===== src/rtl/mem.sv =====
// Shared memory-access definitions used by requesters and the bus arbiter.
package mem;

    typedef enum logic [1:0] {
        BYTE  = 2'd0,
        WORD  = 2'd1,
        DWORD = 2'd2
    } width_t;

endpackage


===== src/rtl/mem_bus_arbiter_pkg.sv =====
// Arbiter FSM states and the per-port pending request record.
package ProcTypes;

    typedef enum logic [1:0] {
        IDLE,
        ISSUE,
        SETTLE,
        WAIT
    } arb_state_t;

    typedef struct packed {
        logic         write;
        logic [31:0]  addr;
        mem::width_t  width;
        logic [31:0]  data;
    } slot_t;

endpackage


===== src/rtl/mem_bus_arbiter_rr.sv =====
// Two-way round-robin grant: on contention the port not granted last wins.
module rr_arbiter2 (
    input  logic [1:0] pending,
    input  logic       last_grant,
    output logic       valid,
    output logic       grant
);

    always_comb begin
        valid = |pending;
        grant = 1'b0;
        if (pending == 2'b11)
            grant = ~last_grant;
        else if (pending[1])
            grant = 1'b1;
    end

endmodule


===== src/rtl/mem_bus_arbiter.sv =====
// Two-port memory bus arbiter: latches one request per port and serves
// them round-robin through a single downstream bus with a WAIT timeout.
module mem_bus_arbiter
    import ProcTypes::*;
#(
    parameter int TIMEOUT_CYCLES = 1024
) (
    input  logic        clk_in,
    input  logic        rst_in,
    input  logic        rq0_dispatch_read,
    input  logic        rq0_dispatch_write,
    input  logic [31:0] rq0_addr,
    input  mem::width_t rq0_mem_width,
    input  logic [31:0] rq0_write_data,
    output logic [31:0] rq0_read_data,
    output logic        rq0_busy,
    input  logic        rq1_dispatch_read,
    input  logic        rq1_dispatch_write,
    input  logic [31:0] rq1_addr,
    input  mem::width_t rq1_mem_width,
    input  logic [31:0] rq1_write_data,
    output logic [31:0] rq1_read_data,
    output logic        rq1_busy,
    output logic        mem_dispatch_read,
    output logic        mem_dispatch_write,
    output logic [31:0] mem_addr,
    output mem::width_t mem_mem_width,
    output logic [31:0] mem_write_data,
    input  logic [31:0] mem_read_data,
    input  logic        mem_busy,
    output logic        err
);

    localparam int CW = $clog2(TIMEOUT_CYCLES + 1);

    logic [1:0]    dsp_rd;
    logic [1:0]    dsp_wr;
    slot_t         dsp_slot [2];
    slot_t         slot_q   [2];
    logic [1:0]    pend_q;
    logic          last_q;
    logic          cur_q;
    logic [CW-1:0] cnt_q;
    logic [31:0]   rdata_q  [2];
    arb_state_t    state_q;
    arb_state_t    state_d;
    logic          gnt_valid;
    logic          gnt;
    logic          grant_en;
    logic          done;
    logic          abort;

    assign dsp_rd      = {rq1_dispatch_read, rq0_dispatch_read};
    assign dsp_wr      = {rq1_dispatch_write, rq0_dispatch_write};
    assign dsp_slot[0] = '{rq0_dispatch_write, rq0_addr,
                           rq0_mem_width, rq0_write_data};
    assign dsp_slot[1] = '{rq1_dispatch_write, rq1_addr,
                           rq1_mem_width, rq1_write_data};

    assign rq0_busy      = pend_q[0];
    assign rq1_busy      = pend_q[1];
    assign rq0_read_data = rdata_q[0];
    assign rq1_read_data = rdata_q[1];

    rr_arbiter2 u_rr (
        .pending    (pend_q),
        .last_grant (last_q),
        .valid      (gnt_valid),
        .grant      (gnt)
    );

    always_ff @(posedge clk_in) begin
        if (rst_in)
            state_q <= IDLE;
        else
            state_q <= state_d;
    end

    always_comb begin
        state_d  = state_q;
        grant_en = 1'b0;
        done     = 1'b0;
        abort    = 1'b0;
        case (state_q)
            IDLE: begin
                if (gnt_valid && !mem_busy) begin
                    grant_en = 1'b1;
                    state_d  = ISSUE;
                end
            end
            ISSUE:  state_d = SETTLE;
            SETTLE: state_d = WAIT;
            WAIT: begin
                if (!mem_busy) begin
                    done    = 1'b1;
                    state_d = IDLE;
                end else if (cnt_q == CW'(TIMEOUT_CYCLES - 1)) begin
                    abort   = 1'b1;
                    state_d = IDLE;
                end
            end
            default: state_d = IDLE;
        endcase
    end

    always_ff @(posedge clk_in) begin
        if (rst_in) begin
            pend_q             <= '0;
            slot_q[0]          <= '0;
            slot_q[1]          <= '0;
            rdata_q[0]         <= '0;
            rdata_q[1]         <= '0;
            last_q             <= 1'b1;
            cur_q              <= 1'b0;
            cnt_q              <= '0;
            err                <= 1'b0;
            mem_dispatch_read  <= 1'b0;
            mem_dispatch_write <= 1'b0;
            mem_addr           <= '0;
            mem_mem_width      <= mem::BYTE;
            mem_write_data     <= '0;
        end else begin
            mem_dispatch_read  <= 1'b0;
            mem_dispatch_write <= 1'b0;
            if (grant_en) begin
                cur_q              <= gnt;
                last_q             <= gnt;
                mem_addr           <= slot_q[gnt].addr;
                mem_mem_width      <= slot_q[gnt].width;
                mem_write_data     <= slot_q[gnt].data;
                mem_dispatch_read  <= ~slot_q[gnt].write;
                mem_dispatch_write <= slot_q[gnt].write;
            end
            cnt_q <= (state_q == WAIT) ? cnt_q + 1'b1 : '0;
            if (done || abort)
                pend_q[cur_q] <= 1'b0;
            if (done && !slot_q[cur_q].write)
                rdata_q[cur_q] <= mem_read_data;
            if (abort)
                err <= 1'b1;
            // A busy port drops the new request; the in-flight one is untouched.
            for (int n = 0; n < 2; n++) begin
                if (dsp_rd[n] || dsp_wr[n]) begin
                    if (pend_q[n]) begin
                        err <= 1'b1;
                    end else begin
                        pend_q[n] <= 1'b1;
                        slot_q[n] <= dsp_slot[n];
                    end
                    if (dsp_rd[n] && dsp_wr[n])
                        err <= 1'b1;
                end
            end
        end
    end

endmodule


===== config.mk =====
export PLATFORM = ihp-sg13g2
export DESIGN_NAME = mem_bus_arbiter
export DESIGN_NICKNAME = d
export VERILOG_FILES = /design/src/rtl/mem.sv /design/src/rtl/mem_bus_arbiter_pkg.sv /design/src/rtl/mem_bus_arbiter_rr.sv /design/src/rtl/mem_bus_arbiter.sv
export SDC_FILE = /design/constraint.sdc
export NUM_CORES = 1
export LEC_CHECK = 0
export BUFFER_PORTS_ARGS = -buffer_cell sg13g2_buf_2
export CORE_UTILIZATION = 58
export DETAILED_ROUTE_END_ITERATION = 8
export HOLD_SLACK_MARGIN = 0.1
export PLACE_DENSITY_LB_ADDON = 0.2
export SYNTH_ARGS = -nofsm -noshare
export SYNTH_HDL_FRONTEND = slang
export SYNTH_SLANG_ARGS = --single-unit

===== constraint.sdc =====
create_clock -name clk_in -period 3.1 [get_ports clk_in]
set_clock_uncertainty 0.2 [all_clocks]
set_input_delay 0.155 -clock clk_in [delete_from_list [all_inputs] [get_ports clk_in]]
set_output_delay 0.155 -clock clk_in [all_outputs]
set_load 0.03 [all_outputs]

Word-level counts from Yosys, hierarchy flattened
Memories as Yosys holds them, arrays and structs flattened. A register that Yosys moved wholly into a read port is not among the register bits.
Cells that the tools add are included.
{ "op_classes": {"n_addsub": 1, "magnitude_cmp": 2, "n_eq_ne": 7, "mux": 47, "n_bitwise": 8, "n_reduce_logical": 16} }
{ "op_table": {"columns": ["op", "count"], "rows": [
  ["67-bit two-way mux", 2],
  ["1-bit two-way mux", 38],
  ["32-bit two-way mux", 1],
  ["32-bit OR reduction", 1],
  ["11-bit by 1-bit adder with 11-bit output (second input constant)", 1],
  ["11-bit by 10-bit == test with 1-bit output (second input constant)", 1],
  ["2-bit two-way mux", 4],
  ["2-bit case mux with 4 select lines", 1],
  ["2-bit == test (second input constant)", 3],
  ["2-bit OR reduction", 3],
  ["1-bit logical AND", 5],
  ["1-bit inverter", 4],
  ["1-bit logical OR", 3],
  ["3-bit inequality test (second input constant)", 1],
  ["2-bit bitwise AND", 1],
  ["2-bit by 1-bit == test with 1-bit output (second input constant)", 1],
  ["1-bit logical NOT", 2],
  ["2-bit logical NOT", 1],
  ["1-bit by 2-bit < comparator with 1-bit output (second input constant)", 1],
  ["2-bit inequality test (second input constant)", 1],
  ["2-bit inverter", 1],
  ["1-bit bitwise OR", 2],
  ["2-bit AND reduction", 1],
  ["1-bit demux with 1-bit select", 1],
  ["1-bit greater-or-equal comparator (second input constant)", 1]
]} }
{ "word_totals": {"regBits": 86, "ram_bits": 198, "inputBits": 171, "out_inout_bits": 135, "elab_cells": 94, "n_memories": 2} }
{ "memory_table": {"columns": ["name", "depth", "width", "read_ports", "rd_ports_with_merged_regs", "write_ports", "line", "rtl"], "rows": [
  ["slot_q", 2, 67, 2, 1, 2, "mem_bus_arbiter.sv:39", "slot_t slot_q [2];"],
  ["rdata_q", 2, 32, 2, 0, 2, "mem_bus_arbiter.sv:44", "logic [31:0] rdata_q [2];"]
]} }

Depth between registers and ports, before layout
Gate-level depths: netlist of run 1.
{ "logic_depth": {"depth_word": 11, "depth_mapped": 8, "ltp_nobuf": 4} }

Cells and area by module
From an unflattened synthesis of run 1, not the netlist that was laid out.
{ "unflattened": {"cells_unflattened": 1151, "hier_area_um2": 22081.6} }
{ "modules_own_cells": {"columns": ["module", "n_inst", "cells_per_inst", "area_per_inst_um2"], "rows": [
  ["mem_bus_arbiter", 1, 1148, 22058.0],
  ["rr_arbiter2", 1, 3, 23.6]
]} }

Worst setup path after synthesis of run 1
OpenSTA, ideal clock, no wires.
{ "synth_timing": {"path_kind": "reg2reg", "start": "register pend_q[1]", "end": "register mem_addr[10], read port of slot_q", "setup_time_ps": 123, "t_arrival_ps": 1002, "required_ps": 2777, "slack_ps": 1775, "path_stages_with_launch": 9, "path_cell_list": "dfrbpq_1 -> buf_2 -> nor2_1 -> or4_1 -> buf_2 -> buf_4 -> buf_2 -> a21oi_1 -> a21oi_1"} }
{ "synth_via": {"elab_chain_len": 4, "word_cells_on_any_way": 8, "classes_between": "eq/ne (1); mux (4); reduce/logical (2); memory (1)"} }
{ "synth_lines": {"columns": ["element", "line", "rtl"], "rows": [
  ["start, declared", "mem_bus_arbiter.sv:40", "logic [1:0] pend_q;"],
  ["start signal, assigned", "mem_bus_arbiter.sv:108", "pend_q <= '0;"],
  ["start signal, assigned by index", "mem_bus_arbiter.sv:136", "pend_q[cur_q] <= 1'b0;"],
  ["start signal, assigned by index", "mem_bus_arbiter.sv:147", "pend_q[n] <= 1'b1;"],
  ["branches (longest 4 deep; another with memory 2 x 67 bit)", null, null],
  ["end, declared", "mem_bus_arbiter.sv:26", "output logic [31:0] mem_addr,"]
]} }
Parallel ways; which one is timed is not known.
A chain may end at the register's enable or synchronous reset.

==> flow_summary.json, run 1 <==
{
  "slew_violations": 0,
  "period_share": 0.797,
  "nFillCells": 1117,
  "grt_setup_unrepaired": "false",
  "placeableCoreArea_um2": 37800,
  "synth.top_cell.area_share": 0.622,
  "synthToLayoutAreaGrowth_pct": 46.5,
  "synth.distinct_cells": 31,
  "leading_cell_type_in_the_layout_fill_and_taps_excluded": "buf_2",
  "max_fanout_violation_count": 0,
  "vias_in_the_first_global_route": 12400,
  "postRouteAntennaNets": 0,
  "timing.critical_path.slowest_stage_cell": "dlygate4sd3_1",
  "postSynthAreaPerCell_um2": 17.7,
  "report.final.hold_viol_count": 0,
  "layout-drive-gt1-share": 0.168,
  "grtUsagemetal2": 0.403,
  "multi_input_area_um2": 6420,
  "area.sequential_um2": 14000,
  "crit_path_start_kind": "input port",
  "drt_drc_violations_left": 0,
  "compound_gate_portion_of_the_synthesized_area": 0.184,
  "grt_antenna_before_repair": 0,
  "htreeDepth": 3,
  "worst-path-max-fanout": 8,
  "numPortBuffers": 305,
  "placedInstanceArea_um2": 27200,
  "status": "complete, no violations",
  "worst_pin_slew_ns": 0.442,
  "post_cts_resized": 0,
  "setup.worst_path.class": "in -> reg",
  "drt-pass1-iter-count": 5,
  "grt_pass1_wl_mm": 94.4,
  "die-width_um": 232,
  "worst-endpoint-required_ns": 3.08,
  "timing.max_slew.rel_slack": 0.824,
  "leakage_nw": 624,
  "cts.hold.buffers_added": 221,
  "fmaxAchievable_mhz": 405,
  "worst_setup_hold_path_clk_slew_ns": 0.03,
  "min_path_type": "reg -> reg",
  "synthesis.instances": 1272,
  "timing.critical_path.cells": "dlygate4sd3_1, buf_2, buf_1, buf_1, a21oi_1, buf_1, buf_1, buf_1, nand2_1, o21ai_1, dlygate4sd3_1",
  "max-vdd-ir-drop_v": 0.00565,
  "cts_tree": "built",
  "num_io_pins": 306,
  "ys.warnings.count": 1,
  "antenna-diode-count": 0,
  "gp_congestion": 0.582,
  "power_mw": 9.79,
  "die_height_um": 232,
  "fp.dieArea_um2": 53700,
  "grt_busiest_layer": "Metal2",
  "critical_path_arrival_ns": 2.45,
  "initial_utilization": 0.593,
  "total_number_of_tap_cells": 0,
  "gr-total-overflow": 0,
  "placementRows": 51,
  "layout.core_utilization": 0.869,
  "avgRoutedWirePerCell_um": 29.0,
  "finish.instance_area_um2": 32900,
  "most-common-layout-cells": "305 x buf_2, 285 x dfrbpq_1, 285 x tiehi",
  "final.setup.tns_ns": 0,
  "global_route.usage.metal3": 0.210,
  "crit_path_buffers_inverters": 8,
  "detailedRoute.firstIterationViolations": 1136,
  "postSynthRegisterBits": 285,
  "cp_slowest_stage_delay_ns": 0.41,
  "combinational_family_with_the_most_area_after_synthesis": "compound AO/OA/AOI/OAI gates",
  "setup_viol_count_final": 0,
  "synthesized_area_fraction_occupied_by_xor_and_xnor_cells": 0.00582,
  "synth_mux_area_frac": 0.00162,
  "synth_simple_gate_area_frac": 0.0938,
  "grt_max_degree": 9,
  "critical_path.endpoint_type": "flip-flop",
  "dr_total_vias": 12400,
  "finish.cell_count_without_fillers": 2158,
  "power_density_nw_per_um2": 298,
  "post_drt_via_cell_ratio": 5.74,
  "postCtsSetupRepairBufs": 0,
  "finalWorstPathRequiredPeriod_ns": 2.47,
  "cts_buffer_depth": 3,
  "clkSinkCount": 285,
  "number_of_placed_instances_with_taps_included": 1887,
  "insertion_delay_ns": 0.30,
  "synth_area_um2": 22500,
  "critical-path-top-cell-by-count": "buf_1",
  "post-synth-top-area-cell": "dfrbpq_1",
  "metal3_wirelength_mm": 25.1,
  "dp.final_hpwl_mm": 39.0,
  "nets": 2326,
  "groute.usage.overall": 0.151,
  "metal4_wirelength_mm": 4.62,
  "clock-root-buffer": "buf_8",
  "wire_length_on_metal2_mm": 32.9,
  "cts_buf_count": 45,
  "cap_viol_max_count": 0,
  "gr-usage-metal4": 0.0143,
  "cp_top_family": "buffers and inverters",
  "biggest_area_contributors_in_the_synthesized_netlist": "dfrbpq_1 62%, a21oi_1 5.9%, o21ai_1 5.5%",
  "detail_route.wirelength_mm": 62.7,
  "seq_area_frac_synth": 0.622
}
layer usage:
metal | vias up | part of all wire
Metal1 | 5921 | -
Metal4 | 0 | 0.074
Metal3 | 604 | 0.40
Metal2 | 5853 | 0.53
Metal5 | - | 0
worst reg2reg max path, stage by stage (launching register included):
cell and delay, ns:
dfrbpq_1 0.26, inv_1 0.11, a21oi_1 0.28, buf_1 0.20
buf_1 0.19, buf_1 0.22, nand2_1 0.11, o21ai_1 0.07
dlygate4sd3_1 0.41
Yosys cell counts, drive strengths merged:
library cell / instances
dfrbpq: 285
inv: 204
a21oi: 146
nand2: 146
o21ai: 137
buf: 99
a22oi: 68
nor3: 68
a21o: 66
nor2: 16
nand3: 7
xor2: 5
nand4: 4
nor4: 4
xnor2: 4
and3: 2
and4: 2
mux2: 2
or2: 2
nand2b: 1
nand3b: 1
nor2b: 1
or4: 1
tiehi: 1
cells by family after synthesis:
logic type      Yosys count
compound gates          417
xor+xnor                  9
buf+inv                 303
flops                   285
mux                       2
other cells               1
simple gates            255
layout make-up:
cell class	count	share of cell area
flip-flops and latches	285	0.424
repair buffers	651	0.221
multi-input cells	683	0.195
tie cells	285	0.0629
clock buffers	50	0.0623
inverters	204	0.0338
through the flow:
stage	setup slack, ns	hold slack, ns
CTS	0.780	0.100
detailed placement	1.20	0.0768
floorplan	1.77	0.0625
global route	0.504	0.108
finish	0.628	0.0955
global placement	1.25	0.0722
flip-flops by register name (all words and copies together), names as in the netlist, 2 cells and up, named ones only:
signal and cells:
mem_addr 32, slot_q 134, cnt_q 11, rdata_q 64
state_q 2, mem_mem_width 2, mem_write_data 32, pend_q 2
worst paths after layout:
kind / start / depth (start not counted) / end / slack, ns
worst max-delay path: rst_in / 11 / slot_q[0][26] / 0.63
worst min-delay path: slot_q[0][23] / 2 / slot_q[0][23] / 0.1
worst max register to register: pend_q[0] / 8 / slot_q[0][26] / 0.92
worst min register to register: slot_q[0][23] / 2 / slot_q[0][23] / 0.1
report_power, final:
part | total, mW | switching (mW) | internal (mW)
combinational | 1.09 | 0.646 | 0.448
sequential | 5.49 | 0.134 | 5.36
clock | 3.20 | 1.10 | 2.10
total | 9.79 | 1.88 | 7.91
No activity file was read; power rests on OpenSTA's default activity.
==> run 2, diff against run 1 <==
ABC_AREA = 1   (was unset)
CORE_UTILIZATION = 49   (was 58)
clock period = 2 ns   (was 3.1 ns; I/O delays follow)
==> flow_summary.json, run 2 <==
{
  "clockPowerShare": 0.327,
  "critical_path_arrival_ns": 1.92,
  "num_io_pins": 306,
  "worst-path-max-fanout": 8,
  "htreeDepth": 3,
  "biggest_area_contributors_in_the_synthesized_netlist": "dfrbpq_1 64%, o21ai_1 11%, nand2_1 9.3%",
  "gp_congestion": 0.564,
  "max_fanout_violation_count": 0,
  "vias_in_the_first_global_route": 12000,
  "power.share.combinational": 0.109,
  "power_density_nw_per_um2": 456,
  "nFillCells": 1785,
  "grtUsagemetal2": 0.316,
  "worst-path-stages": 13,
  "switching_share": 0.188,
  "seq_area_frac_synth": 0.639,
  "grt_max_degree": 9,
  "synth.distinct_cells": 17,
  "grt_pass1_wl_mm": 85.4,
  "power.switching_mw": 2.84,
  "timing.critical_path.cells": "buf_2, inv_1, dlygate4sd3_1, nand2_2, nor2_2, nand2_2, nor2_2, nor2_2, buf_2, buf_2, nand2_1, o21ai_1, dlygate4sd3_1",
  "max-vdd-ir-drop_v": 0.0115,
  "status": "complete, no violations",
  "slew_violations": 0,
  "report.final.hold_viol_count": 0,
  "ys.warnings.count": 1,
  "global_route.usage.metal3": 0.176,
  "die_height_um": 246,
  "final.setup.tns_ns": 0,
  "largest_register_by_flop_count": "slot_q",
  "cts_tree": "built",
  "most-common-layout-cells": "322 x buf_2, 285 x dfrbpq_1, 285 x tiehi",
  "total_number_of_tap_cells": 0,
  "synthToLayoutAreaGrowth_pct": 51.3,
  "post-synth-top-area-cell": "dfrbpq_1",
  "postRouteAntennaNets": 0,
  "worst-endpoint-required_ns": 1.99,
  "insertion_delay_ns": 0.30,
  "postSynthRegisterBits": 285,
  "setup.reg_to_reg.worst_slack_ns": 0.08,
  "fp.dieArea_um2": 60600,
  "rr_startpoint": "state_q[1]",
  "worst_setup_hold_path_clk_slew_ns": 0.03,
  "clock-root-buffer": "buf_8",
  "drt_drc_violations_left": 0,
  "cap_viol_max_count": 0,
  "timing.hold.worst_path_depth": 2,
  "numPortBuffers": 305,
  "initial_utilization": 0.498,
  "finalWorstPathRequiredPeriod_ns": 1.94,
  "cell_internal_pwr_mw": 12.2,
  "synth.top_cell.area_share": 0.639,
  "post_drt_via_cell_ratio": 5.23,
  "timing.critical_path.slowest_stage_cell": "dlygate4sd3_1",
  "critical_path.endpoint_type": "flip-flop",
  "cp_slowest_stage_delay_ns": 0.46,
  "antenna-diode-count": 0,
  "avgRoutedWirePerCell_um": 25.3,
  "detail_route.wirelength_mm": 56.4,
  "dr_total_vias": 11700,
  "crit_path_buffers_inverters": 6,
  "nets": 2399,
  "detailedRoute.firstIterationViolations": 867,
  "finish.instance_area_um2": 33000,
  "dp.final_hpwl_mm": 39.0,
  "crit-reg2reg-capture": "rdata_q[1][15]",
  "cp_top_family": "buffers and inverters",
  "groute.usage.overall": 0.120,
  "number_of_cells_on_the_worst_reg_to_reg_path": 12,
  "placementRows": 55,
  "min_path_type": "reg -> reg",
  "postSynthAreaPerCell_um2": 16.8,
  "period_share": 0.969,
  "crit_path_start": "rst_in",
  "die-width_um": 246,
  "grt_busiest_layer": "Metal2",
  "synth_area_um2": 21800,
  "layout.core_utilization": 0.754,
  "setup_viol_count_final": 0,
  "gr-usage-metal4": 0.00495,
  "synth.top_cells.by_count": "285 x dfrbpq_1, 281 x nand2_1, 268 x o21ai_1",
  "leakage_nw": 957,
  "setup.worst_path.class": "in -> reg",
  "clkSinkCount": 285,
  "layout-drive-gt1-share": 0.176,
  "worst_pin_slew_ns": 0.330,
  "cts_buffer_depth": 3,
  "timing.max_slew.rel_slack": 0.868,
  "yosys_most_used_dff": "dfrbpq_1",
  "fmaxAchievable_mhz": 516,
  "grt_antenna_before_repair": 0,
  "share_seq_of_total_power": 0.564,
  "critical_path.endpoint": "rdata_q[1][15]",
  "crit_path_start_kind": "input port",
  "gr-total-overflow": 0,
  "biggestRegsByFlops": "slot_q x134, rdata_q x64",
  "leading_cell_type_in_the_layout_fill_and_taps_excluded": "buf_2",
  "placedInstanceArea_um2": 27100,
  "placeableCoreArea_um2": 43800,
  "drt-pass1-iter-count": 5,
  "synthesis.instances": 1302,
  "synthMostInstantiatedCell": "dfrbpq_1",
  "largest_register_ffs": 134,
  "cts_buf_count": 45
}
[run 2: cell count changes after synthesis, moves of 4 or more]
cell / before / now
a21o_1: 66 / 0
a22oi_1: 68 / 0
buf_1: 44 / 69
buf_2: 44 / 11
buf_8: 9 / 0
inv_1: 203 / 194
nand2_1: 145 / 281
nor2_1: 16 / 21
nor3_1: 66 / 11
o21ai_1: 137 / 268
xnor2_1: 4 / 0
xor2_1: 5 / 0
[run 2: cell families (layout without fill, tap and decap cells)]
kind of cell,after synthesis,in the layout,share of synthesized area
AOI/OAI and AO/OA,411,411,0.171
buffers and inverters,274,919,0.0759
DFF,285,285,0.639
other,1,285,0.000332
and+or+nand+nor,331,331,0.114
[run 2: layer usage]
| metal | vias to the layer above | wire, um |
|---|---|---|
| Metal5 | - | 9 |
| Metal4 | 4 | 2730 |
| Metal3 | 396 | 23100 |
| Metal2 | 5302 | 30600 |
| Metal1 | 5960 | - |
[run 2: power groups by stage]
stage | registers, mW | clock network, mW | logic (mW)
2_1_floorplan | 8.66 | 0 | 0.619
3_3_place_gp | 8.55 | 0 | 1.32
3_5_place_dp | 8.55 | 0 | 1.35
4_1_cts | 8.50 | 4.96 | 1.60
5_1_grt | 8.53 | 5.16 | 1.80
6_report | 8.50 | 4.93 | 1.64
[run 2: how the worst min path moves through the flow]
stage	startpoint	end
after floorplan	rq0_write_data[0]	slot_q[0][0]
after global placement	rq0_addr[4]	slot_q[0][38]
after detailed placement	rq1_write_data[14]	slot_q[1][14]
after CTS	slot_q[0][49]	mem_addr[15]
after global routing	slot_q[1][48]	slot_q[1][48]
final	slot_q[0][12]	slot_q[0][12]
[run 2: per-stage QoR]
stage	hold slack (ns)	setup WS [ns]	instances	power [mW]
CTS	0.100	0.0140	2228	15.1
floorplan	-0.000609	0.596	1586	9.28
global route	0.113	-0.0275	2231	15.5
detailed placement	0.0689	0.261	1942	9.90
finish	0.0977	0.0611	2231	15.1
global placement	0.0657	0.367	1942	9.87
[run 2: final cells by class]
type,count,area [um2],area share
sequential,285,14000,0.423
multi-input combinational,742,6240,0.189
tie,285,2070,0.0626
timing repair buffer,675,7650,0.232
inverter,194,1060,0.0321
clock buffer,50,2050,0.0621
[run 2: repair_timing]
item                                   in CTS  in global routing
endpoints found under the hold margin     218                  0
hold buffers                              236                  0
setup buffers                               0                  3
setup endpoints to repair                   0                 42
gates resized for setup                     0                 15
[run 2: worst min-delay path, delay by kind of cell (launching register included)]
family / cells / cell delay (ns)
DFF: 1 / 0.18
AOI/OAI and AO/OA: 1 / 0.05
buffers and inverters: 1 / 0.03
==> run 3, diff against run 2 <==
CORE_UTILIZATION = 50   (was 49)
CTS_BUF_LIST = sg13g2_buf_2   (was unset)
RECOVER_POWER = 100   (was unset)
==> flow_summary.json, run 3 (synthesis results as in run 2) <==
{
  "status": "finished, violations left",
  "rr_startpoint": "state_q[1]",
  "leading_cell_type_in_the_layout_fill_and_taps_excluded": "dlygate4sd3_1",
  "dp.final_hpwl_mm": 38.9,
  "final.setup.tns_ns": 0,
  "power_mw": 12.8,
  "max-vdd-ir-drop_v": 0.00979,
  "insertion_delay_ns": 0.50,
  "max_fanout_violation_count": 1,
  "nFillCells": 1535,
  "worst_pin_slew_ns": 0.396,
  "grt_max_degree": 17,
  "placementRows": 54,
  "hold_path_startpoint": "rdata_q[1][27]",
  "grt_pass1_wl_mm": 99.2,
  "fp.dieArea_um2": 59500,
  "leakage_nw": 821,
  "vias_in_the_first_global_route": 13400,
  "report.final.hold_viol_count": 0,
  "finalWorstPathRequiredPeriod_ns": 1.92,
  "power_density_nw_per_um2": 374,
  "worst-endpoint-required_ns": 2.16,
  "timing.hold.worst_path_depth": 2,
  "global_route.usage.metal3": 0.196,
  "avgRoutedWirePerCell_um": 27.1,
  "htreeDepth": 4,
  "initial_utilization": 0.514,
  "biggestRegsByFlops": "slot_q x134, rdata_q x64",
  "critical_path_arrival_ns": 2.08,
  "timing.hold.worst_endpoint": "rdata_q[1][27]",
  "number_of_cells_on_the_worst_reg_to_reg_path": 10,
  "grtUsagemetal2": 0.387,
  "synthToLayoutAreaGrowth_pct": 56.6,
  "gp_congestion": 0.571,
  "nets": 2588,
  "setup.worst_path.class": "reg -> reg",
  "grt_antenna_before_repair": 0,
  "cts_buffer_depth": 3,
  "gr-total-overflow": 0,
  "postRouteAntennaNets": 0,
  "gr-usage-metal4": 0.0205,
  "crit_path_start_kind": "flip-flop",
  "largest_register_by_flop_count": "slot_q",
  "placeableCoreArea_um2": 42500,
  "detailedRoute.firstIterationViolations": 1040,
  "setup.reg_to_reg.worst_slack_ns": 0.08,
  "grt_busiest_layer": "Metal2",
  "die-width_um": 244,
  "worst-path-max-fanout": 8,
  "worst_setup_hold_path_clk_slew_ns": 0.06,
  "min_path_type": "reg -> reg",
  "num_io_pins": 306,
  "largest_register_ffs": 134,
  "groute.usage.overall": 0.145,
  "setup_viol_count_final": 0,
  "layout-drive-gt1-share": 0.116,
  "fmaxAchievable_mhz": 522,
  "drt_drc_violations_left": 0,
  "most-common-layout-cells": "392 x dlygate4sd3_1, 285 x dfrbpq_1, 285 x tiehi",
  "layout.core_utilization": 0.804,
  "total_number_of_tap_cells": 0,
  "cap_viol_max_count": 0,
  "finish.cell_count_without_fillers": 2454,
  "period_share": 0.958,
  "antenna-diode-count": 0,
  "drt-pass1-iter-count": 5,
  "crit-reg2reg-capture": "rdata_q[1][12]",
  "critical_path.endpoint_type": "flip-flop",
  "number_of_placed_instances_with_taps_included": 1938,
  "numPortBuffers": 305,
  "post_drt_via_cell_ratio": 5.44,
  "timing.max_slew.rel_slack": 0.842,
  "die_height_um": 244,
  "clock-root-buffer": "buf_2",
  "clkSinkCount": 285,
  "violations": "max-fanout violations",
  "slew_violations": 0,
  "detail_route.wirelength_mm": 66.5,
  "cts_tree": "built",
  "cts_buf_count": 84,
  "dr_total_vias": 13400
}
[run 3: cell types whose count changed in the layout (fill, tap and decap cells not counted), moves of 4 or more]
cell and delta:
nand2_1 +4, dlygate4sd3_1 +156, nand2_2 -4, buf_1 +138, inv_1 +28, buf_8 -11, buf_16 -40, buf_2 -49
[run 3: report_power, final]
group | switching, mW | internal (mW) | total, mW
combinational | 1.08 | 0.821 | 1.90
clock | 1.48 | 0.985 | 2.47
sequential | 0.191 | 8.24 | 8.43
total | 2.75 | 10.0 | 12.8
[run 3: worst max-delay path by stage]
stage / startpoint / to / slack (ns) / depth (start not counted)
final: state_q[1] / rdata_q[1][12] / 0.08 / 10
after global routing: state_q[1] / rdata_q[1][30] / -0.04 / 10
after CTS: state_q[1] / rdata_q[0][31] / 0.06 / 11
after detailed placement: pend_q[1] / mem_addr[19] / 0.25 / 8
after global placement: pend_q[1] / mem_addr[19] / 0.36 / 8
after floorplan: pend_q[1] / mem_dispatch_read / 0.60 / 7
[run 3: layout make-up]
type                    instances  area, um2  share of cell area
multi-input cells             742       6200               0.181
clock inverters                26        142             0.00414
flip-flops and latches        285      14000               0.408
inverters                     194       1060              0.0309
repair buffers                825       9890               0.289
clock buffers                  97        880              0.0257
tie cells                     285       2070              0.0605
[run 3: timing repair]
action                     4_1_cts  5_1_grt
hold endpoints to repair       256        3
setup endpoints to repair        0        7
resized for setup                0        7
hold buffers                   390        2
setup buffers                    0        1
[run 3: worst max-delay path, stage by stage, from the launching register on]
cell	delay, ns
dfrbpq_1	0.20
nand2_1	0.08
inv_1	0.09
nand2_2	0.10
nor2_1	0.07
nand2_1	0.08
nor2_1	0.12
inv_1	0.17
buf_2	0.18
o21ai_1	0.12
dlygate4sd3_1	0.40
[run 3: routing by layer]
layer	routed length (um)	share of wire
Metal5	14	0.00021
Metal4	5570	0.084
Metal3	25500	0.38
Metal2	35500	0.53
[run 3: stage by stage]
stage	area (um2)	worst slack, ns	hold slack, ns
after global placement	27000	0.358	0.0658
after global routing	34200	-0.0419	0.105
final	34200	0.0843	0.0959
after detailed placement	27000	0.251	0.0689
after floorplan	23900	0.596	-0.000609
after CTS	34400	0.0588	0.100
